## config.mk

```make
export PLATFORM = asap7
export DESIGN_NAME = pc_fetch_flat
export DESIGN_NICKNAME = d
export VERILOG_FILES = /design/src/rtl/pc_fetch_if.sv /design/src/rtl/pc_fetch.sv /design/src/flat_wrapper.sv
export SDC_FILE = /design/constraint.sdc
export NUM_CORES = 1
export LEC_CHECK = 0
export CELL_PAD_IN_SITES_DETAIL_PLACEMENT = 1
export CELL_PAD_IN_SITES_GLOBAL_PLACEMENT = 1
export CORE_ASPECT_RATIO = 1.2
export CORE_MARGIN = 0.75
export CORE_UTILIZATION = 30
export CORNER = BC
export DETAILED_ROUTE_END_ITERATION = 16
export DONT_BUFFER_PORTS = 1
export GPL_TIMING_DRIVEN = 0
export PLACE_DENSITY = 0.68
export SLEW_MARGIN = 40
export SYNTH_ARGS = -nofsm -noshare
export SYNTH_HDL_FRONTEND = slang
export SYNTH_SLANG_ARGS = --single-unit
export TNS_END_PERCENT = 5
```

## constraint.sdc

```tcl
# times in ps, capacitances in fF
create_clock -name clk -period 230 [get_ports clk]
set_clock_uncertainty 20 [all_clocks]
set_input_delay 23 -clock clk [delete_from_list [all_inputs] [get_ports clk]]
set_output_delay 23 -clock clk [all_outputs]
set_load 1 [all_outputs]
```

## src/rtl/pc_fetch_if.sv

```systemverilog
// Instruction-memory fetch channel: request/address out of the fetch unit,
// acknowledge back from the memory.
interface pc_fetch_if #(
    parameter int WIDTH = 32
);
    logic             imem_req;
    logic [WIDTH-1:0] imem_addr;
    logic             imem_ack;

    modport master (
        output imem_req,
        output imem_addr,
        input  imem_ack
    );

    modport slave (
        input  imem_req,
        input  imem_addr,
        output imem_ack
    );
endinterface

```

## src/rtl/pc_fetch.sv

```systemverilog
// Program-counter / instruction-fetch sequencer.
//
// state | meaning
// ------+---------------------------------------------------------------
// IDLE  | first cycle out of reset, no request, redirects ignored
// REQ   | imem_req high, waiting for imem_ack at the current pc
// HOLD  | instruction accepted but downstream stalled, pc parked
//
// A redirect (jump wins over branch_taken) in REQ or HOLD always loads the
// word-aligned target and returns to REQ, even under stall. An ack that
// lands in the same cycle as a redirect belongs to the old path and is
// dropped.
module pc_fetch #(
    parameter int               WIDTH    = 32,
    parameter logic [WIDTH-1:0] RESET_PC = '0
) (
    input  logic             clk,
    input  logic             rst_n,
    input  logic             stall,
    input  logic             branch_taken,
    input  logic [WIDTH-1:0] branch_target,
    input  logic             jump,
    input  logic [WIDTH-1:0] jump_target,
    pc_fetch_if.master       imem,
    output logic [WIDTH-1:0] pc,
    output logic [WIDTH-1:0] pc_plus4,
    output logic             fetch_valid,
    output logic [WIDTH-1:0] fetch_pc,
    output logic [WIDTH-1:0] fetch_count
);

    typedef enum logic [1:0] {
        IDLE = 2'd0,
        REQ  = 2'd1,
        HOLD = 2'd2
    } state_e;

    localparam logic [WIDTH-1:0] RESET_PC_ALIGNED = {RESET_PC[WIDTH-1:2], 2'b00};

    state_e           state_q, state_d;
    logic [WIDTH-1:0] pc_q, pc_d;
    logic             fetch_valid_q, fetch_valid_d;
    logic [WIDTH-1:0] fetch_pc_q, fetch_pc_d;
    logic [WIDTH-1:0] fetch_count_q, fetch_count_d;

    logic             redirect;
    logic [WIDTH-1:0] redirect_raw;
    logic [WIDTH-1:0] redirect_pc;
    logic [WIDTH-1:0] pc_inc;

    // Sequential pc increment and redirect target selection (jump has priority).
    always_comb begin
        pc_inc       = pc_q + WIDTH'(4);
        redirect     = jump | branch_taken;
        redirect_raw = jump ? jump_target : branch_target;
        redirect_pc  = {redirect_raw[WIDTH-1:2], 2'b00};
    end

    // State, pc and fetch-report registers; reset aborts any outstanding request.
    always_ff @(posedge clk or negedge rst_n) begin
        if (!rst_n) begin
            state_q       <= IDLE;
            pc_q          <= RESET_PC_ALIGNED;
            fetch_valid_q <= 1'b0;
            fetch_pc_q    <= '0;
            fetch_count_q <= '0;
        end else begin
            state_q       <= state_d;
            pc_q          <= pc_d;
            fetch_valid_q <= fetch_valid_d;
            fetch_pc_q    <= fetch_pc_d;
            fetch_count_q <= fetch_count_d;
        end
    end

    // Next-state, next-pc and acceptance logic.
    always_comb begin
        state_d       = state_q;
        pc_d          = pc_q;
        fetch_valid_d = 1'b0;
        fetch_pc_d    = fetch_pc_q;
        fetch_count_d = fetch_count_q;

        unique case (state_q)
            IDLE: begin
                state_d = REQ;
            end
            REQ: begin
                if (redirect) begin
                    pc_d    = redirect_pc;
                    state_d = REQ;
                end else if (imem.imem_ack) begin
                    fetch_valid_d = 1'b1;
                    fetch_pc_d    = pc_q;
                    fetch_count_d = fetch_count_q + WIDTH'(1);
                    if (stall) begin
                        state_d = HOLD;
                    end else begin
                        pc_d = pc_inc;
                    end
                end
            end
            HOLD: begin
                if (redirect) begin
                    pc_d    = redirect_pc;
                    state_d = REQ;
                end else if (!stall) begin
                    pc_d    = pc_inc;
                    state_d = REQ;
                end
            end
            default: begin
                state_d = IDLE;
            end
        endcase
    end

    assign imem.imem_req  = (state_q == REQ);
    assign imem.imem_addr = pc_q;
    assign pc             = pc_q;
    assign pc_plus4       = pc_inc;
    assign fetch_valid    = fetch_valid_q;
    assign fetch_pc       = fetch_pc_q;
    assign fetch_count    = fetch_count_q;

endmodule

```

## src/flat_wrapper.sv

```systemverilog
// flat-port wrapper written by rule: the top's interface ports become plain ports
module pc_fetch_flat 
#(
    parameter int               WIDTH    = 32,
    parameter logic [WIDTH-1:0] RESET_PC = '0
)
  (clk, rst_n, stall, branch_taken, branch_target, jump, jump_target, pc, pc_plus4, fetch_valid, fetch_pc, fetch_count, imem_imem_req, imem_imem_addr, imem_imem_ack);
  pc_fetch_if #(.WIDTH(WIDTH)) imem_i ();
  input  logic clk;
  input  logic rst_n;
  input  logic stall;
  input  logic branch_taken;
  input  logic [WIDTH-1:0] branch_target;
  input  logic jump;
  input  logic [WIDTH-1:0] jump_target;
  output logic [WIDTH-1:0] pc;
  output logic [WIDTH-1:0] pc_plus4;
  output logic fetch_valid;
  output logic [WIDTH-1:0] fetch_pc;
  output logic [WIDTH-1:0] fetch_count;
  output wire logic [$bits(imem_i.imem_req)-1:0] imem_imem_req;
  output wire logic [$bits(imem_i.imem_addr)-1:0] imem_imem_addr;
  input wire logic [$bits(imem_i.imem_ack)-1:0] imem_imem_ack;
  assign imem_imem_req = imem_i.imem_req;
  assign imem_imem_addr = imem_i.imem_addr;
  assign imem_i.imem_ack = imem_imem_ack;
  pc_fetch #(.WIDTH(WIDTH), .RESET_PC(RESET_PC)) u_core (.clk(clk), .rst_n(rst_n), .stall(stall), .branch_taken(branch_taken), .branch_target(branch_target), .jump(jump), .jump_target(jump_target), .imem(imem_i), .pc(pc), .pc_plus4(pc_plus4), .fetch_valid(fetch_valid), .fetch_pc(fetch_pc), .fetch_count(fetch_count));
endmodule
```

# Yosys cells after proc, flatten, opt, wreduce, memory -nomap -nowiden
# Index checks and enable logic that the tools add are counted.
# Widths: inputs -> output; s select.
op_classes:
  add_sub_neg: 2
  n_eq_ne: 5
  muxes: 15
  bitwise: 2
  n_reduce_logical: 5
ops:
  columns: ["op", "count"]
  rows:
  - ["$mux 32", 5]
  - ["$pmux 32 s2", 1]
  - ["$add 32x1->32 const B", 1]
  - ["$add 32x3->32 const B", 1]
  - ["$mux 2", 5]
  - ["$ne 3x2->1 const B", 2]
  - ["$pmux 2 s3", 1]
  - ["$reduce_and 3->1", 2]
  - ["$mux 1", 3]
  - ["$ne 3x1->1 const B", 1]
  - ["$eq 2x1->1 const B", 1]
  - ["$eq 2x2->1 const B", 1]
  - ["$logic_not 2->1", 1]
  - ["$reduce_and 2->1", 1]
  - ["$reduce_bool 2->1", 1]
  - ["$not 1->1", 1]
  - ["$or 1x1->1", 1]
totals:
  regBits: 99
  input_bits: 70
  output_inout_bits: 162
  wordCells: 34

# Longest topological paths before layout
# Gate-level depths: netlist of the first run.
depth:
  depth_word: 5
  mapped_depth: 8
  mapped_depth_nobuf: 5

# Worst setup path after synthesis of the first run
# No wires, ideal clock.
synth_path:
  path_kind: "register to output"
  from: "register u_core.pc_q[2] (netlist: u_core.imem.imem_addr[2])"
  to: "output port pc_plus4[31]"
  arrival_ps: 219.4
  required_time_ps: 187.0
  path_slack_ps: -32.4
  stages_incl_launch_ff: 9
  path_buffers: 3
  path_cell_list: "DFFASRHQNx1 BUFx3 OR5x1 OR5x1 BUFx6f OR4x1 BUFx3 NOR2x1 XNOR2x2"
synth_via:
  elab_chain_cells: 1
synth_rtl:
  columns: ["item", "line", "source"]
  rows:
  - ["start: declaration", "pc_fetch.sv:41", "logic [WIDTH-1:0] pc_q, pc_d;"]
  - ["start signal: assignment", "pc_fetch.sv:69", "pc_q <= pc_d;"]
  - ["$add 32x3->32", "pc_fetch.sv:53", "pc_inc = pc_q + WIDTH'(4);"]
  - ["end: declaration", "flat_wrapper.sv:17", "output logic [WIDTH-1:0] pc_plus4;"]
# Every way passes these cells.

# Worst setup path after layout of the first run
# Ends and elaborated chain as after synthesis.

==> impl_metrics.yaml, run 1 <==
worst_setup_path:
  critical_path.cell_chain: "BUFx3, OR5x1, OR5x1, OR4x1, BUFx6f, NOR2x2, XNOR2x2"
  crit_fanout: 6
  startpoint_type: "flop"
  r2r_slack_ps: -46
  end_kind: "output port"
  max_stage_delay_ps: 48
  arrival_ps: 271
  cp.required_ps: 187
  reg2reg_depth: 11
  critPathMostFrequentCell: "OR5x1"
  criticalPathCategory: "flop to output port"
  cp_slowest_cell: "DFFASRHQNx1"
global_routing:
  track_usage_pct: 9.76
  grt_pass1_wl_mm: 4.15
  grt_overflow_total: 0
  grt_pass1_vias: 7052
  grt_max_degree: 96
pwr:
  p_leak_nw: 59.5
  p_sw_w: 0.000712
  ir_drop_mv: 4.54
  comb_power_share_pct: 40.0
  cellPowerDensity_mw_per_mm2: 16900
  p_int_w: 0.00120
  swShare_pct: 37.2
  clockPowerShare_pct: 20.2
  seqPwrFrac_pct: 39.7
logic_synthesis:
  ys_types: 35
  yosysWarningCount: 1
  synth_seq_cells: 95
  seq_area_frac_synth_pct: 40.9
  netlist_instances: 648
  netlist_area_um2: 88.2
  syn_area_per_cell_um2: 0.136
cells_and_area:
  finish.instance_area_um2: 113
  finalNonFillerCells: 1087
  layout-drive-gt1-share_pct: 47.8
  layout_common_cells: "232 x BUFx2, 102 x INVx1, 95 x DFFASRHQNx1, 95 x TIEHIx1, 47 x XNOR2x2"
  final_net_count: 1014
  diodes: 0
  fillers: 1830
  area_delta_synth_final_pct: 28.3
  final_common_cell: "BUFx2"
clocking:
  clock_path_buffers: 2
  worstSkewPairLatency_ps: 51
  cts_tree: "done"
  cts_made_buffers: 9
  cts.sinks: 95
  path_clk_slew_ps: 21
  cts-root-buf: "BUFx4"
  htree_levels: 3
drt:
  avgRoutedWirePerCell_um: 2.63
  drc_errors: 0
  vias: 7459
  drt-pass1-iter-count: 4
  ant_nets: 0
  vias_per_cell: 6.86
  wl_mm: 2.85
  drt_iter0_drc: 129
sta:
  setup_viol_count_final: 61
  hold_viol_final: 0
  final_max_slew_viol_count: 0
  fin_crit_sh_pct: 137
  period_needed_ps: 314
  tightest_slew_ps: 190
  rsz0062_at_grt: "yes"
  final.setup.worst_slack_ps: -84.2
  max_slew_margin_pct: 40.8
  max_freq_ghz: 3.18
die:
  die_area_um2: 348
  coreArea_um2: 291
  io-pin-count: 232
  die_h_um: 20.3
  rows: 69
  fp.dieW_um: 17.1
  initial_core_util_pct: 30.3
placed_design:
  dpl_cell_area_um2: 96.6
  dp.final_hpwl_mm: 1.99
  gp_congestion: 0.565
  dp_cells: 887
  io_buffer_count: 0
job:
  drv_cap: 0
worst_hold_path:
  hp-class: "input pin to async pin"
outcome:
  violations: "negative setup slack"
  status: "complete, but fails checks"
[layout make-up]
class | instances | area, µm² | area share (%)
clock buffer | 12 | 1.40 | 1.24
tie | 103 | 4.51 | 3.98
sequential | 95 | 36.0 | 31.9
multi-input combinational | 368 | 41.9 | 37.1
tap | 138 | 4.02 | 3.56
buffer | 78 | 6.23 | 5.51
timing repair buffer | 185 | 14.1 | 12.5
inverter | 104 | 4.58 | 4.05
clock inverter | 4 | 0.335 | 0.297
[path summary, 6_finish.rpt]
check | start | end
worst max-delay path | u_core.imem.imem_addr[2]$_DFFE_PN0P_ | pc_plus4[31]
worst min-delay path | rst_n | u_core.fetch_pc[3]$_DFFE_PN0P_
worst max register to register | u_core.imem.imem_addr[2]$_DFFE_PN0P_ | u_core.imem.imem_addr[18]$_DFFE_PN0P_
worst min register to register | u_core.imem.imem_addr[9]$_DFFE_PN0P_ | u_core.imem.imem_addr[9]$_DFFE_PN0P_
max in group asynchronous | rst_n | u_core.imem.imem_addr[25]$_DFFE_PN0P_
min in group clk | branch_target[22] | u_core.imem.imem_addr[22]$_DFFE_PN0P_
[per-layer routing]
metal	wire, µm	part of all wire [%]	vias up	global-route usage, %
M1	-	-	2617	-
M2	994	35	4159	19.9
M3	1460	51	533	21.2
M4	264	9.3	148	3.44
M5	133	4.7	2	2.85
M6	0	0	0	0
M7	0	0	-	0
[cells in the mapped netlist, drive strengths merged]
| library cell | number | area, µm² |
|---|---|---|
| OAI22 | 4 | 0.583 |
| OA22 | 11 | 1.60 |
| AO21 | 19 | 1.66 |
| AO22 | 7 | 0.919 |
| AND3 | 6 | 0.525 |
| OAI21 | 7 | 0.816 |
| AOI221 | 2 | 0.408 |
| AOI22 | 5 | 0.729 |
| OA211 | 6 | 0.700 |
| AND2 | 20 | 1.75 |
| XOR2 | 1 | 0.160 |
| TIEHI | 1 | 0.0437 |
| AND5 | 1 | 0.117 |
| AND4 | 3 | 0.321 |
| OA21 | 45 | 4.59 |
| XNOR2 | 47 | 7.54 |
| OR3 | 38 | 3.32 |
| BUF | 79 | 5.98 |
| TIELO | 1 | 0.0437 |
| OA31 | 3 | 0.656 |
| AOI21 | 8 | 0.933 |
| AO222 | 4 | 0.700 |
| NOR2 | 14 | 1.22 |
| INV | 104 | 4.55 |
| OR5 | 14 | 1.63 |
| DFFASRHQN | 95 | 36.0 |
| NAND2 | 40 | 3.50 |
| NOR3 | 5 | 0.802 |
| OR4 | 26 | 2.65 |
| OA222 | 6 | 1.05 |
| AO221 | 6 | 0.875 |
| OR2 | 20 | 1.75 |
[sequential cells by signal (all words and copies together), names as in the netlist]
name	count
u_core.fetch_valid	1
u_core.imem.imem_addr	30
u_core.state_q	2
u_core.fetch_count	32
u_core.fetch_pc	30
[timing repair]
item | in CTS | in global routing
pin swaps | 9 | 17
hold buffers | 165 | 1
endpoints found under the hold margin | 130 | 3
endpoints found under the setup margin | 69 | 67
cloned | 0 | 0
setup buffers | 9 | 10
[power groups by stage]
| stage | clock network (W) | registers [W] | logic, W |
|---|---|---|---|
| after floorplan | 0 | 0.000766 | 0.000566 |
| after global placement | 0 | 0.000782 | 0.000650 |
| after CTS | 0.000391 | 0.000761 | 0.000756 |
| after detailed placement | 0 | 0.000784 | 0.000653 |
| final | 0.000387 | 0.000760 | 0.000766 |
| after global routing | 0.000408 | 0.000769 | 0.000800 |
[cells by family (layout without fill, tap and decap cells)]
logic type | after synthesis | count (layout) | share of synthesized area, %
flops | 95 | 95 | 40.9
simple gates | 187 | 187 | 20.0
xor+xnor | 48 | 48 | 8.73
compound gates | 133 | 133 | 18.4
buf+inv | 183 | 383 | 11.9
other cells | 2 | 103 | 0.0992
[through the flow]
step | setup slack [ps] | total power [W] | utilization [%] | hold WS (ps) | setup TNS (ps)
detailed placement | -42.2 | 0.00144 | 33.2 | -5.79 | -1132
finish | -84.2 | 0.00191 | 38.9 | 2.26 | -2299
floorplan | -26.8 | 0.00133 | - | -13.9 | -280
CTS | -92.5 | 0.00191 | 38.4 | 0.582 | -2330
global placement | -42.7 | 0.00143 | 33.2 | -5.92 | -1142
global route | -92.8 | 0.00198 | 38.9 | 0.360 | -2709
[worst max-delay path: cells and delay by family, from the launching register on]
kind | cells | cell delay, ps
xor gates and xnor gates | 1 | 25
and+or+nand+nor | 4 | 110
DFF | 1 | 48
buffers and inverters | 2 | 35
No activity file was read; power rests on OpenSTA's default activity.
==> inputs of run 2 (changes only) <==
--- a/config.mk
+++ b/config.mk
@@ -19,4 +19,3 @@
 export SYNTH_ARGS = -nofsm -noshare
 export SYNTH_HDL_FRONTEND = slang
 export SYNTH_SLANG_ARGS = --single-unit
-export TNS_END_PERCENT = 5
==> impl_metrics.yaml, run 2 (synthesis results as in run 1) <==
drt:
  vias: 7728
  avgRoutedWirePerCell_um: 2.65
  wl_m3_mm: 1.56
  topRoutingLayerUsed: "M5"
  wl_m4_um: 299
  drc_errors: 0
  wl_m2_mm: 1.00
  drt_iter0_drc: 146
  drt-pass1-iter-count: 4
  ant_nets: 0
  vias_per_cell: 6.83
  wl_mm: 3.00
clocking:
  htree_levels: 3
  cts.sinks: 95
  cts_made_buffers: 9
  path_clk_slew_ps: 21
  clock_path_buffers: 2
  cts_tree: "done"
  worstSkewPairLatency_ps: 52
  cts-root-buf: "BUFx4"
cells_and_area:
  area_delta_synth_final_pct: 34.2
  multi_input_area_um2: 42.4
  final_net_count: 1058
  fillers: 1853
  layout_common_cells: "232 x BUFx2, 99 x INVx1, 95 x DFFASRHQNx1, 95 x TIEHIx1, 51 x BUFx3"
  diodes: 0
  layout-drive-gt1-share_pct: 51.0
  finish.instance_area_um2: 118
  largest_reg_flops: 32
  final_common_cell: "BUFx2"
  seq_area_um2: 36.0
pwr:
  seqPwrFrac_pct: 38.2
  p_leak_nw: 67.1
  ir_drop_mv: 4.04
  p_sw_w: 0.000729
  totalPowerFinal_w: 0.00195
  comb_power_share_pct: 42.5
  clockPowerShare_pct: 19.2
  p_int_w: 0.00122
  swShare_pct: 37.4
  cellPowerDensity_mw_per_mm2: 16500
sta:
  max_slew_margin_pct: 53.6
  hold_viol_final: 0
  fin_crit_sh_pct: 138
  tightest_slew_ps: 148
  setup_viol_count_final: 59
  period_needed_ps: 318
  rsz0062_at_grt: "yes"
  final.setup.worst_slack_ps: -88.3
  max_freq_ghz: 3.14
  final_max_slew_viol_count: 0
worst_setup_path:
  cp.required_ps: 187
  crit_start: "u_core.imem.imem_addr[2]$_DFFE_PN0P_"
  reg2reg_from: "u_core.imem.imem_addr[2]$_DFFE_PN0P_"
  end_kind: "output port"
  r2r_slack_ps: -54
  criticalPathCategory: "flop to output port"
  reg2reg_depth: 11
  arrival_ps: 275
  startpoint_type: "flop"
  crit_fanout: 3
outcome:
  violations: "negative setup slack"
  status: "complete, but fails checks"
placed_design:
  dp.final_hpwl_mm: 1.99
  io_buffer_count: 0
  dpl_cell_area_um2: 96.6
  place_ws_ps: -43.4
  gp_congestion: 0.568
die:
  initial_core_util_pct: 30.3
  io-pin-count: 232
  die_h_um: 20.3
  rows: 69
  fp.dieW_um: 17.1
  die_area_um2: 348
  coreArea_um2: 291
global_routing:
  grt_pass1_wl_mm: 4.28
  grt_max_degree: 96
  track_usage_pct: 10.0
  grt_pass1_vias: 7210
  grt_overflow_total: 0
worst_hold_path:
  min-delay-start: "branch_target[9]"
  hold_path_depth: 6
  hp-class: "input pin to flop"
job:
  drv_cap: 0
[run 2: through the flow]
step	hold slack (ps)	instances	setup TNS [ps]	util (%)
global placement	-5.98	887	-1162	33.2
global route	0.0685	1131	-2901	40.7
finish	2.20	1131	-2622	40.7
CTS	0.436	1113	-2144	39.7
floorplan	-13.9	749	-275	-
detailed placement	-5.98	887	-1161	33.2
[run 2: power by group through the flow]
stage               Sequential [W]  Clock (W)  Combinational [W]
detailed placement        0.000783          0           0.000653
finish                    0.000745   0.000375           0.000829
floorplan                 0.000766          0           0.000566
global placement          0.000782          0           0.000650
global route              0.000752   0.000396           0.000867
CTS                       0.000745   0.000376           0.000819
[run 2: repair_timing]
| action | 4_1_cts | 5_1_grt |
|---|---|---|
| pin swaps | 31 | 51 |
| endpoints found under the hold margin | 130 | 0 |
| setup endpoints to repair | 64 | 67 |
| hold buffers | 165 | 0 |
| setup buffers | 45 | 25 |
[run 2: worst paths after layout]
kind,to
worst max-delay path,pc_plus4[31]
worst min register to register,u_core.imem.imem_addr[9]$_DFFE_PN0P_
min in group asynchronous,u_core.fetch_pc[4]$_DFFE_PN0P_
worst max register to register,u_core.imem.imem_addr[11]$_DFFE_PN0P_
worst min-delay path,u_core.imem.imem_addr[9]$_DFFE_PN0P_
max in group asynchronous,u_core.fetch_pc[30]$_DFFE_PN0P_
[run 2: area by class of cell]
| type | count | area share (%) |
|---|---|---|
| buffer | 76 | 5.02 |
| clock buffer | 12 | 1.10 |
| clock inverter | 4 | 0.296 |
| inverter | 104 | 3.91 |
| multi-input combinational | 368 | 35.9 |
| sequential | 95 | 30.5 |
| tap | 138 | 3.40 |
| tie | 103 | 3.81 |
| timing repair buffer | 231 | 16.2 |
[run 2: critical path: stages, from the launching register on]
cell	delay, ps
DFFASRHQNx1	49
BUFx3	18
OR5x1	34
OR5x1	42
OR4x1	39
NOR2x1	13
XNOR2x2	27
[run 2: routing by layer]
layer	GRT usage [%]	up-vias
M7	0	-
M6	0	0
M5	2.92	0
M4	4.00	150
M3	22.3	567
M2	19.5	4308
M1	-	2703
